[src/rtl/vec_dot_engine.sv]
// vec_dot_engine: streams two operand vectors from the vector memory,
// multiply-accumulates them, and writes the saturated 8-bit dot product
// back as two nibble writes (low nibble first).
// Latency: 3 cycles per element plus 2 write cycles; done rises 3n+2 edges
// after start is accepted (2 edges for n=0).
// Backpressure: none. The memory answers every read one cycle later, and
// start is only honoured in IDLE or DONE.
//
// Optional build macro: VEC_DOT_SIGNED_EN. When defined, elements, products
// and the accumulator are two's-complement and the result clips to -128..127.
// When undefined, everything is unsigned and the result clips to 0..255.
//
// Ports:
//   clk, rst             clock and synchronous active-high reset
//   start, len           run request and element count (clamped to MAX_LEN)
//   rd_en/rd_addr        memory read strobe/address; rd_data arrives a cycle later
//   wr_en/wr_addr/wr_data memory write strobe/address/data
//   busy, done, status   run progress (status: 0 idle, 1 running, 2 done)
//   result, sat          saturated dot product and saturation flag of last run
module vec_dot_engine #(
    parameter int WORD_BITS = 4,
    parameter int MAX_LEN   = 16,
    parameter int A_BASE    = 1,
    parameter int B_BASE    = 17,
    parameter int OUT_BASE  = 33,
    parameter int ACC_BITS  = 12
) (
    input  logic                 clk,
    input  logic                 rst,
    input  logic                 start,
    input  logic [4:0]           len,
    output logic                 rd_en,
    output logic [5:0]           rd_addr,
    input  logic [WORD_BITS-1:0] rd_data,
    output logic                 wr_en,
    output logic [5:0]           wr_addr,
    output logic [WORD_BITS-1:0] wr_data,
    output logic                 busy,
    output logic                 done,
    output logic [7:0]           result,
    output logic                 sat,
    output logic [1:0]           status
);

    localparam int PROD_BITS = 2 * WORD_BITS;

    localparam logic [4:0] LP_MAX_LEN = 5'(MAX_LEN);
    localparam logic [5:0] LP_A_BASE  = 6'(A_BASE);
    localparam logic [5:0] LP_B_BASE  = 6'(B_BASE);
    localparam logic [5:0] LP_OUT_LO  = 6'(OUT_BASE);
    localparam logic [5:0] LP_OUT_HI  = 6'(OUT_BASE + 1);

    typedef enum logic [2:0] {
        S_IDLE,
        S_RD_A,
        S_RD_B,
        S_MAC,
        S_WR_LO,
        S_WR_HI,
        S_DONE
    } state_t;

    state_t                 r_state;
    state_t                 w_state_next;

    logic [4:0]             r_n;
    logic [4:0]             r_i;
    logic [WORD_BITS-1:0]   r_a;
    logic [ACC_BITS-1:0]    r_acc;
    logic [7:0]             r_result;
    logic                   r_sat;

    logic [4:0]             w_len_clamp;
    logic [4:0]             w_i_inc;
    logic                   w_last;
    logic                   w_accept;
    logic [PROD_BITS-1:0]   w_prod;
    logic [ACC_BITS-1:0]    w_prod_ext;
    logic [ACC_BITS-1:0]    w_acc_next;
    logic                   w_fits;
    logic [7:0]             w_clip;

    assign w_len_clamp = (len > LP_MAX_LEN) ? LP_MAX_LEN : len;
    assign w_i_inc     = r_i + 5'd1;
    assign w_last      = (w_i_inc >= r_n);
    assign w_accept    = start && ((r_state == S_IDLE) || (r_state == S_DONE));

    // In MAC, rd_data carries the B element requested during RD_B; the A
    // element was captured into r_a one cycle earlier.
`ifdef VEC_DOT_SIGNED_EN
    assign w_prod     = PROD_BITS'($signed(r_a) * $signed(rd_data));
    assign w_prod_ext = {{(ACC_BITS-PROD_BITS){w_prod[PROD_BITS-1]}}, w_prod};
    assign w_acc_next = r_acc + w_prod_ext;
    // Value fits in signed 8 bits when every bit from 7 upward equals the sign.
    assign w_fits     = (w_acc_next[ACC_BITS-1:7] == '0) ||
                        (w_acc_next[ACC_BITS-1:7] == '1);
    assign w_clip     = w_fits ? w_acc_next[7:0]
                               : (w_acc_next[ACC_BITS-1] ? 8'h80 : 8'h7F);
`else
    assign w_prod     = PROD_BITS'(r_a * rd_data);
    assign w_prod_ext = {{(ACC_BITS-PROD_BITS){1'b0}}, w_prod};
    assign w_acc_next = r_acc + w_prod_ext;
    // Value fits in unsigned 8 bits when no bit above bit 7 is set.
    assign w_fits     = (w_acc_next[ACC_BITS-1:8] == '0);
    assign w_clip     = w_fits ? w_acc_next[7:0] : 8'hFF;
`endif

    // State register
    always_ff @(posedge clk) begin
        if (rst) begin
            r_state <= S_IDLE;
        end else begin
            r_state <= w_state_next;
        end
    end

    // Next state and memory-side outputs, all decoded from the current state.
    always_comb begin
        w_state_next = r_state;
        rd_en        = 1'b0;
        rd_addr      = 6'd0;
        wr_en        = 1'b0;
        wr_addr      = 6'd0;
        wr_data      = '0;
        busy         = 1'b0;
        done         = 1'b0;
        status       = 2'd0;

        case (r_state)
            S_IDLE, S_DONE: begin
                if (r_state == S_DONE) begin
                    done   = 1'b1;
                    status = 2'd2;
                end
                if (w_accept) begin
                    w_state_next = (w_len_clamp == 5'd0) ? S_WR_LO : S_RD_A;
                end
            end
            S_RD_A: begin
                busy         = 1'b1;
                status       = 2'd1;
                rd_en        = 1'b1;
                rd_addr      = LP_A_BASE + {1'b0, r_i};
                w_state_next = S_RD_B;
            end
            S_RD_B: begin
                busy         = 1'b1;
                status       = 2'd1;
                rd_en        = 1'b1;
                rd_addr      = LP_B_BASE + {1'b0, r_i};
                w_state_next = S_MAC;
            end
            S_MAC: begin
                busy         = 1'b1;
                status       = 2'd1;
                w_state_next = w_last ? S_WR_LO : S_RD_A;
            end
            S_WR_LO: begin
                busy         = 1'b1;
                status       = 2'd1;
                wr_en        = 1'b1;
                wr_addr      = LP_OUT_LO;
                wr_data      = r_result[3:0];
                w_state_next = S_WR_HI;
            end
            S_WR_HI: begin
                busy         = 1'b1;
                status       = 2'd1;
                wr_en        = 1'b1;
                wr_addr      = LP_OUT_HI;
                wr_data      = r_result[7:4];
                w_state_next = S_DONE;
            end
            default: begin
                w_state_next = S_IDLE;
            end
        endcase
    end

    // Datapath registers
    always_ff @(posedge clk) begin
        if (rst) begin
            r_n      <= 5'd0;
            r_i      <= 5'd0;
            r_a      <= '0;
            r_acc    <= '0;
            r_result <= 8'd0;
            r_sat    <= 1'b0;
        end else begin
            case (r_state)
                S_IDLE, S_DONE: begin
                    if (w_accept) begin
                        // Result clears too so an n=0 run writes zeros.
                        r_n      <= w_len_clamp;
                        r_i      <= 5'd0;
                        r_a      <= '0;
                        r_acc    <= '0;
                        r_result <= 8'd0;
                        r_sat    <= 1'b0;
                    end
                end
                S_RD_B: begin
                    r_a <= rd_data;
                end
                S_MAC: begin
                    r_acc <= w_acc_next;
                    r_i   <= w_i_inc;
                    if (w_last) begin
                        r_result <= w_clip;
                        r_sat    <= ~w_fits;
                    end
                end
                default: begin
                end
            endcase
        end
    end

    assign result = r_result;
    assign sat    = r_sat;

endmodule
[config.mk]
export PLATFORM = asap7
export DESIGN_NAME = vec_dot_engine
export DESIGN_NICKNAME = d
export VERILOG_FILES = /design/src/rtl/vec_dot_engine.sv
export SDC_FILE = /design/constraint.sdc
export NUM_CORES = 1
export LEC_CHECK = 0
export BUFFER_PORTS_ARGS = -buffer_cell BUFx2_ASAP7_75t_R
export CAP_MARGIN = 20
export CORE_UTILIZATION = 30
export CORNER = BC
export CTS_BUF_LIST = BUFx4_ASAP7_75t_R BUFx8_ASAP7_75t_R BUFx16f_ASAP7_75t_R
export DETAILED_ROUTE_END_ITERATION = 6
export HOLD_SLACK_MARGIN = 8.0
export PLACE_DENSITY = 0.46
export SYNTH_ARGS = -nofsm -noshare
export SYNTH_HDL_FRONTEND = slang
export SYNTH_SLANG_ARGS = --single-unit
[constraint.sdc]
# times in ps, capacitances in fF
create_clock -name clk -period 630 [get_ports clk]
set_clock_uncertainty 5 [all_clocks]
set_input_delay 0 -clock clk [delete_from_list [all_inputs] [get_ports clk]]
set_output_delay 0 -clock clk [all_outputs]
set_load 0.5 [all_outputs]
* After elaboration in Yosys (flattened, before gate mapping)
Cells that the tools add are included.
** Storage, ports and cells
- Register bits :: 38
** Operators by class
- Equal/unequal tests :: 8
- Muxes and demuxes :: 28
- Bitwise gates (word level) :: 1
- $add $sub $neg :: 4
- Multiply operators :: 1
- Reduce and logical (&&, ||, !) cells :: 15
- Magnitude comparators :: 2
** Operators with widths (count)
- $mux W8 :: 3
- $pmux W12 S2 :: 1
- $pmux W6 S2 :: 2
- $pmux W3 S6 :: 1
- $pmux W4 S2 :: 2
- $pmux W8 S2 :: 1
- $add A12 B8 Y12 :: 1
- $mux W12 :: 1
- $mux W5 :: 2
- $pmux W5 S2 :: 1
- $eq A3 B3 Y1 const B :: 3
- $mux W3 :: 3
- $mul A4 B4 Y8 :: 1
- $mux W1 :: 7
- $add A1 B5 Y6 const A :: 1
- $add A5 B5 Y6 const A :: 1
- $eq A3 B2 Y1 const B :: 2
- $reduce_and A2 Y1 :: 3
- $reduce_or A2 Y1 :: 3
- $add A5 B1 Y5 const B :: 1
- $ge A5 B5 Y1 :: 1
- $gt A5 B5 Y1 const B :: 1
- $logic_not A5 Y1 :: 1
- $reduce_or A5 Y1 :: 1
- 13 further kinds :: 15

* Logic depth before layout (Yosys ltp)
Gate-level depths: netlist (run 1).
- Depth in word-level cells :: 6
- Depth in mapped cells :: 17
- Mapped depth without buffers :: 16

* Worst setup path before layout (run 1)
No wires, ideal clock.
- Path kind :: register -> register
- Start point :: register r_a[2]
- End point :: register r_result[2], in the netlist result[2]
- Stages on the path, launching flop included :: 18
- Required time :: 615.8 ps
- Data arrival time :: 446.3 ps
- Setup slack :: 169.5 ps
- Path buffers :: 1
- Path through :: DFFHQNx1 BUFx2 INVx1 AND2x2 XNOR2x2 XNOR2x2 FAx1 INVx1 FAx1 FAx1 INVx1 MAJx2 OA21x2 MAJx2 OR5x1 OA31x2 AND5x2 OR3x1
** Between the ends
- Word-level cells in the longest chain between the ends :: 6
** RTL lines
- from (decl) :: line 68 : logic [WORD_BITS-1:0] r_a;
- from (signal assigned) :: line 203 : r_a <= rd_data;
- $mul A4 B4 Y8 * :: line 100 : assign w_prod = PROD_BITS'(r_a * rd_data);
- $add A12 B8 Y12 * :: line 102 : assign w_acc_next = r_acc + w_prod_ext;
- $logic_not A4 Y1 :: line 104 : assign w_fits = (w_acc_next[ACC_BITS-1:8] == '0);
- $mux W8 * :: line 105 : assign w_clip = w_fits ? w_acc_next[7:0] : 8'hFF;
- $mux W8 * :: line 208 : if (w_last) begin
- $pmux W8 S2 * :: line 190 : case (r_state)
- to (signal assigned) :: line 209 : r_result <= w_clip;
- to (decl) :: line 70 : logic [7:0] r_result;
Every way passes the cells marked *; elsewhere a longest branch is shown, timed or not. The select of a mux whose other input is x is not followed.
A chain may end at the register's enable or synchronous reset.

* Final worst setup path (run 1)
- Start point :: register r_a[2]
- End point :: register r_result[1], in the netlist result[1]
** Between the ends
- Word-level cells in the longest chain between the ends :: 6
** RTL lines (line)
- $mul A4 B4 Y8 :: 100
- $add A12 B8 Y12 :: 102
- $logic_not A4 Y1 :: 104
- $mux W8 :: 105
- $mux W8 :: 208
- $pmux W8 S2 :: 190
No other way between the ends. The select of a mux whose other input is x is not followed.

==> out/metrics.cfg, run 1 <==
[worst_setup_path]
crit_path_top_delay_cell=FAx1
crit_chain=INVx1, AND2x2, XNOR2x2, XNOR2x2, FAx1, INVx1, FAx1, FAx1, INVx1, MAJx2, OA21x2, MAJx2, OR5x1, OA31x2, AND5x2, OR3x1
setup.worst_path.start_class=flip-flop
path_buf_inv=3
critical-path-max-stage-delay_ps=70
criticalPathCategory=flip-flop to flip-flop
cp-end-kind=flip-flop
worstPathArrival_ps=518
critPathRequiredTime_ps=666
path_max_fanout=8
cp_top_family=adder cells

[layout]
diodes=0
stdcell_count=563
syn_to_final_growth_pct=14.3
postLayoutCellArea_um2=55.4
final_util_pct=35.3
multi_input_area_um2=32.6
fillers=801
seq_area_um2=11.1
final_nets=491
drive_gt1_share_pct=43.5

[sta]
tns_ps=0
worstMarginPinSlew_ps=135
max_freq_mhz=2080
drv_slew=0
rsz0062_at_grt=false
fin_crit_ps=482
hold_viol_final=0
fin_crit_sh_pct=76.5
hold_slack_ps=12.6
slew_headroom_pct=57.9
setup_viol=0

[route]
vias=3665
wire_per_inst_um=1.86
drt_iter0_drc=162
ant_nets=0
routed_wirelength_mm=1.05
first_pass_iters=3
via_per_inst=6.51
drc=0

[clocking]
cts_buffers=5
clock_path_buffers=2
insertion_delay_ps=43
root_buffer=BUFx4
clkTransAtPathRegs_ps=19
cts_sinks=38
cts_tree=done
h-tree-depth=2

[synthesis]
yosysTopAreaCell=DFFHQNx1
avgSynthCellArea_um2=0.118
ys_warn_count=1
synthTopCellsByCount=INVx1 (50), AND2x2 (38), DFFHQNx1 (38)
yosysMostFrequentCell=INVx1
synth_top_area_share_pct=22.9
synthTopCellsByArea=DFFHQNx1 (23%), AND2x2 (6.9%), XNOR2x2 (5.6%)
yosysUniqueCellTypes=42
syn_inst=412
netlist_area_um2=48.5
ys.flop_type=DFFHQNx1
ys_ff_latch=38
postSynth.asyncResetShare_pct=0
ys_seq_area_share_pct=22.9

[power]
powerDensity_nw_per_um2=4470
leakage_nw=37.1
worst_ir_drop_vdd_uv=1070

[floorplanning]
initial_core_util_pct=30.9
row_count=46
design.die.area_um2=216
ios=43
dieHeight_um=14.7
core_um2=157
fp.dieW_um=14.7

[place]
gp_congestion=0.524
dpl.hpwl_um=773
port_buffers=39
dp.cells=515
place_area_um2=51.7

[global_route]
grt_max_degree=24
grt-ovfl-total=0
first_global_vias=3542
grt_use_total_pct=6.16
grt_pass1_wl_mm=1.71

[min_path]
holdCritPathClass=primary input to flip-flop

[outcome]
status=finished, final reports clean

[run]
cap_violations=0

[worst min-delay path, stage by stage]
cell and delay [ps]:
BUFx2 10, BUFx2 13, BUFx2 13, AND3x1 10
BUFx2 12, OA21x2 15
[final timing paths]
path                            slack (ps)   endpoint  cells past startpoint    from
worst max-delay path                   148  result[1]                     16  r_a[2]
worst min-delay path                    13     r_n[0]                      6  len[0]
worst max register to register         148  result[1]                     16  r_a[2]
worst min register to register          43     r_i[4]                      2  r_i[4]
[cells by family (layout without fill, tap and decap cells)]
| family | count (synthesis) | count (layout) | synth area share [%] |
|---|---|---|---|
| other cells | 1 | 3 | 0.0902 |
| simple gates | 149 | 149 | 28.0 |
| compound gates | 100 | 100 | 25.2 |
| fa+ha+maj | 15 | 15 | 5.41 |
| xor+xnor | 26 | 26 | 8.63 |
| flops | 38 | 38 | 22.9 |
| buf+inv | 83 | 140 | 9.83 |
[cell type report]
class / instances / share of cell area [%]
clock buffers: 7 / 1.29
multi-input cells: 290 / 58.8
well taps: 92 / 4.84
tie cells: 3 / 0.237
flip-flops and latches: 38 / 20.0
clock inverters: 1 / 0.132
repair buffers: 79 / 10.4
inverters: 53 / 4.31
[through the flow]
step,worst slack (ps),power [mW]
after floorplan,169,0.175
after global placement,149,0.185
after detailed placement,144,0.185
after CTS,148,0.249
after global routing,129,0.256
final,148,0.248
[timing repair]
| item | 4_1_cts | 5_1_grt |
|---|---|---|
| gates resized for setup | 0 | 0 |
| hold buffers | 40 | 0 |
| setup buffers | 0 | 0 |
| hold endpoints to repair | 24 | 0 |
[report_power, final]
group          switching, mW  internal [mW]
clock network         0.0332         0.0274
logic                 0.0428         0.0394
registers            0.00631         0.0985
[state kept, by name, indices dropped and copies added, names as in the netlist]
name,count
r_acc,12
result,8
r_i,5
r_n,5
r_a,4
r_state,3
sat,1
[layout by cell type (no fill, tap or decap), types with 8 or more instances in the layout]
cell type  synthesis  layout
BUFx2             25      79
INVx1             50      50
AND2x2            38      38
DFFHQNx1          38      38
NAND2x1           28      28
OR3x1             26      26
AND3x1            22      22
AO21x1            19      19
XNOR2x2           17      17
OA21x2            17      17
AOI21x1           14      14
NOR2x1            14      14
OA211x2           13      13
FAx1               9       9
OR2x2              8       8
XOR2x2             8       8
[routing by layer]
metal | share of wire [%] | GRT usage (%) | up-vias | wire (um)
M6 | 0 | 0 | 0 | 0
M1 | - | - | 1487 | -
M5 | 2.4 | 1.62 | 0 | 25
M3 | 47 | 11.9 | 118 | 491
M7 | 0 | 0 | - | 0
M4 | 5.6 | 1.56 | 24 | 59
M2 | 45 | 14.8 | 2036 | 471
Note: power is estimated with default switching activity, not from simulation.
==> run 2, diff against run 1 <==
PLACE_DENSITY = 0.47   (was 0.46)
clock period = 410 ps   (was 630 ps; I/O delays follow)
==> out/metrics.cfg, run 2 (synthesized netlist as in run 1, its figures left out) <==
[outcome]
status=finished, final reports clean

[place]
dpl.hpwl_um=789
dp_slack_ps=-24.7
port_buffers=39
gp_congestion=0.532

[worst_setup_path]
setup.worst_path.start_class=flip-flop
criticalPathCategory=flip-flop to flip-flop
rrSetupSlack_ps=0.5
cp-end-kind=flip-flop
critPathRequiredTime_ps=448
path_max_fanout=7
worstPathArrival_ps=448

[global_route]
grt-ovfl-total=0
first_global_vias=3601
grt_use_total_pct=6.26
grt_pass1_wl_mm=1.72
grt_max_degree=24

[sta]
hold_viol_final=0
worstMarginPinSlew_ps=135
fin_crit_sh_pct=99.9
fin_crit_ps=410
setup_viol=0
drv_slew=0
rsz0062_at_grt=true
tns_ps=0
hold_slack_ps=12.4
setup_ws_ps=0.488
max_freq_mhz=2440
slew_headroom_pct=57.9

[floorplanning]
core_um2=157
ios=43
fp.dieW_um=14.7
initial_core_util_pct=30.9
row_count=46
dieHeight_um=14.7
design.die.area_um2=216

[route]
routed_wirelength_mm=1.06
wire_per_inst_um=1.82
dr_wl_m4_um=63
drc=0
wl_m3_um=493
ant_nets=0
via_per_inst=6.38
m2Wirelength_um=480
drt_iter0_drc=78
vias=3730
first_pass_iters=4

[layout]
fillers=775
final_util_pct=37.0
final_cell_mix=BUFx2 (76), INVx1 (48), DFFHQNx1 (38), AND2x2 (36), NAND2x1 (28)
largest_reg_flops=12
diodes=0
top_register=r_acc
drive_gt1_share_pct=46.7
syn_to_final_growth_pct=19.6
final_nets=513
final_common_cell=BUFx2

[clocking]
cts_sinks=38
insertion_delay_ps=43
clkTransAtPathRegs_ps=18
cts_tree=done
root_buffer=BUFx4
clock_path_buffers=2
h-tree-depth=2
cts_buffers=5

[run]
cap_violations=0

[power]
leakage_nw=40.7
powerDensity_nw_per_um2=7040
worst_ir_drop_vdd_uv=1780

[min_path]
holdCritPathClass=primary input to flip-flop

==> run 2: changes by cell type in the layout (fill, tap and decap cells not counted), sizes merged <==
| cell | previous run | this run |
|---|---|---|
| BUF | 86 | 108 |
==> run 2: power by group <==
group	total (mW)	internal (mW)	switching, mW
Clock	0.116	0.0628	0.0531
Combinational	0.132	0.0643	0.0677
Sequential	0.160	0.151	0.00901
Total	0.408	0.278	0.130
==> run 2: worst paths after layout <==
| check | start | endpoint | cells past startpoint |
|---|---|---|---|
| setup / recovery | r_a[2] | sat | 17 |
| hold reg to reg | r_acc[6] | r_acc[6] | 2 |
| setup reg to reg | r_a[2] | sat | 17 |
| hold / removal | len[0] | r_n[0] | 6 |
==> run 2: metrics by stage <==
stage,instance area [um^2],cells,power (mW)
2_1_floorplan,48.9,414,0.269
3_3_place_gp,53.6,533,0.289
6_report,58.0,585,0.408
5_1_grt,58.0,585,0.424
4_1_cts,57.8,583,0.413
3_5_place_dp,53.6,533,0.289
==> run 2: layout make-up <==
class | instances | area (um^2) | area share, %
tap | 92 | 2.68 | 4.62
multi-input combinational | 290 | 32.9 | 56.7
tie | 3 | 0.131 | 0.226
clock buffer | 7 | 1.01 | 1.73
inverter | 53 | 2.43 | 4.20
sequential | 38 | 11.1 | 19.1
timing repair buffer | 101 | 7.73 | 13.3
clock inverter | 1 | 0.0583 | 0.101
==> run 2: metal layers <==
| layer | vias to the layer above | part of all wire, % | GRT usage, % |
|---|---|---|---|
| M1 | 1531 | - | - |
| M4 | 24 | 5.9 | 1.80 |
| M7 | - | 0 | 0 |
| M2 | 2052 | 45 | 14.7 |
| M6 | 0 | 0 | 0 |
| M3 | 123 | 46 | 12.3 |
| M5 | 0 | 2.4 | 1.58 |
==> run 2: critical path, cell delays in order (launching register included) <==
cell and delay [ps]:
DFFHQNx1 45, INVx3 9, AND2x4 14, XNOR2x2 25, XNOR2x2 23, FAx1 28, INVx1 14, FAx1 39
BUFx3 18, FAx1 19, INVx1 11, MAJx2 22, OA21x2 19, MAJx2 19, OR5x1 32, OA31x2 23
AND5x2 22, OR3x1 23
==> run 2: repair_timing <==
action	4_1_cts	5_1_grt
pin swaps	7	13
hold buffers	37	0
endpoints found under the setup margin	11	12
setup buffers	5	2
gates resized for setup	0	1
endpoints found under the hold margin	25	0
==> run 3, diff against run 2 <==
PLACE_DENSITY = 0.46   (was 0.47)
clock period = 460 ps   (was 410 ps; I/O delays follow)
==> out/metrics.cfg, run 3 (synthesized netlist as in run 1, its figures left out) <==
[route]
drc=0
vias=3660
via_per_inst=6.46
wl_m3_um=487
drt_iter0_drc=67
wire_per_inst_um=1.84
routed_wirelength_mm=1.04
ant_nets=0
first_pass_iters=3
m2Wirelength_um=466
dr_wl_m4_um=68

[sta]
fin_crit_ps=456
worstMarginPinSlew_ps=134
drv_slew=0
slew_headroom_pct=58.1
fin_crit_sh_pct=99.1
setup_viol=0
hold_viol_final=0
tns_ps=0
max_freq_mhz=2190
rsz0062_at_grt=true

[layout]
diodes=0
final_common_cell=BUFx2
largest_reg_flops=12
syn_to_final_growth_pct=15.6
drive_gt1_share_pct=44.6
final_nets=496
final_cell_mix=BUFx2 (78), INVx1 (48), DFFHQNx1 (38), AND2x2 (36), NAND2x1 (28)
top_register=r_acc

[worst_setup_path]
cp.depth=16
reg2reg_to=result[0]
critPathMostFrequentCell=FAx1
rr_worst_depth=16
cp-end-kind=flip-flop
setup.worst_path.start_class=flip-flop
crit_path_top_delay_cell=FAx1
rrSetupSlack_ps=4
critPathRequiredTime_ps=497
crit_chain=INVx2, AND2x4, XNOR2x2, XNOR2x2, FAx1, INVx1, FAx1, FAx1, INVx1, MAJx2, OA21x2, MAJx2, OR5x1, OA31x2, AND5x2, OR3x1
path_max_fanout=7
criticalPathCategory=flip-flop to flip-flop
cp_top_family=adder cells
reg2reg_from=r_a[0]
worstPathArrival_ps=493
critical-path-max-stage-delay_ps=69
startpoint=r_a[0]
path_buf_inv=3

[floorplanning]
core_um2=157
row_count=46
design.die.area_um2=216
ios=43
dieHeight_um=14.7
initial_core_util_pct=30.9
fp.dieW_um=14.7

[global_route]
grt-ovfl-total=0
grt_use_m4_pct=1.67
gr-usage-m2_pct=14.5
grt_max_degree=24
grt_util_m3_pct=11.8
grt_use_total_pct=6.03
grt.busiest_layer=M2
first_global_vias=3436
grt_pass1_wl_mm=1.66

[clocking]
root_buffer=BUFx4
clock_path_buffers=2
clkTransAtPathRegs_ps=18
cts_tree=done
insertion_delay_ps=43
h-tree-depth=2
cts_sinks=38
cts_buffers=5

[place]
port_buffers=39
dpl.hpwl_um=764
gp_congestion=0.543

[power]
worst_ir_drop_vdd_uv=1420
leakage_nw=37.9
powerDensity_nw_per_um2=5900
fin_total_pwr_mw=0.331

[min_path]
holdCritPathClass=primary input to flip-flop
hold_path_end=r_acc[10]
whs_path_depth=5
worstHoldStart=rst

[outcome]
status=finished, final reports clean

[run]
cap_violations=0

run 3: cell types whose count changed in the layout (fill, tap and decap cells not counted), sizes merged:
cell  delta
BUF     -19
INV      +1
run 3: per-layer routing:
metal  up-vias  share of wire [%]
M1        1496                  -
M2        2016                 45
M3         126                 47
M4          22                6.5
M5           0                1.9
M6           0                  0
M7           -                  0
run 3: worst register-to-register path: cells and delay by family, from the launching register on:
kind | cells | stage delay [ps]
compound gates | 2 | 42
xor+xnor | 2 | 47
fa+ha+maj | 5 | 182
simple gates | 4 | 99
flops | 1 | 43
buf+inv | 3 | 38
run 3: worst max-delay path by stage:
stage,endpoint
after floorplan,result[2]
after global placement,result[7]
after detailed placement,sat
after CTS,result[1]
after global routing,result[1]
final,result[0]
run 3: area by class of cell:
cell class / instances / area (um^2)
clock buffers: 5 / 0.510
clock inverters: 2 / 0.117
fillers: 785 / 101
inverters: 53 / 2.42
multi-input cells: 290 / 32.9
flip-flops and latches: 38 / 11.1
well taps: 92 / 2.68
tie cells: 3 / 0.131
repair buffers: 84 / 6.21
run 3: where the power goes:
group | switching [mW] | internal (mW)
Combinational | 0.0591 | 0.0552
Clock | 0.0452 | 0.0276
Sequential | 0.00849 | 0.135
run 3: timing repair:
item                                   CTS  global route
resized for setup                        0             5
hold buffers                            39             0
setup endpoints to repair                0             8
endpoints found under the hold margin   27             0
setup buffers                            0             3
run 3: per-stage QoR:
step / worst slack (ps) / util, % / instances / area [um^2] / hold WS, ps
final: 4.19 / 35.7 / 567 / 56.0 / 8.73
after CTS: 0.480 / 35.3 / 564 / 55.5 / 8.44
after detailed placement: -4.78 / 33.1 / 518 / 52.0 / 20.1
after global routing: -12.9 / 35.7 / 567 / 56.0 / 10.7
after floorplan: 8.09 / - / 414 / 48.6 / 6.08
after global placement: -1.22 / 33.1 / 518 / 52.0 / 20.1
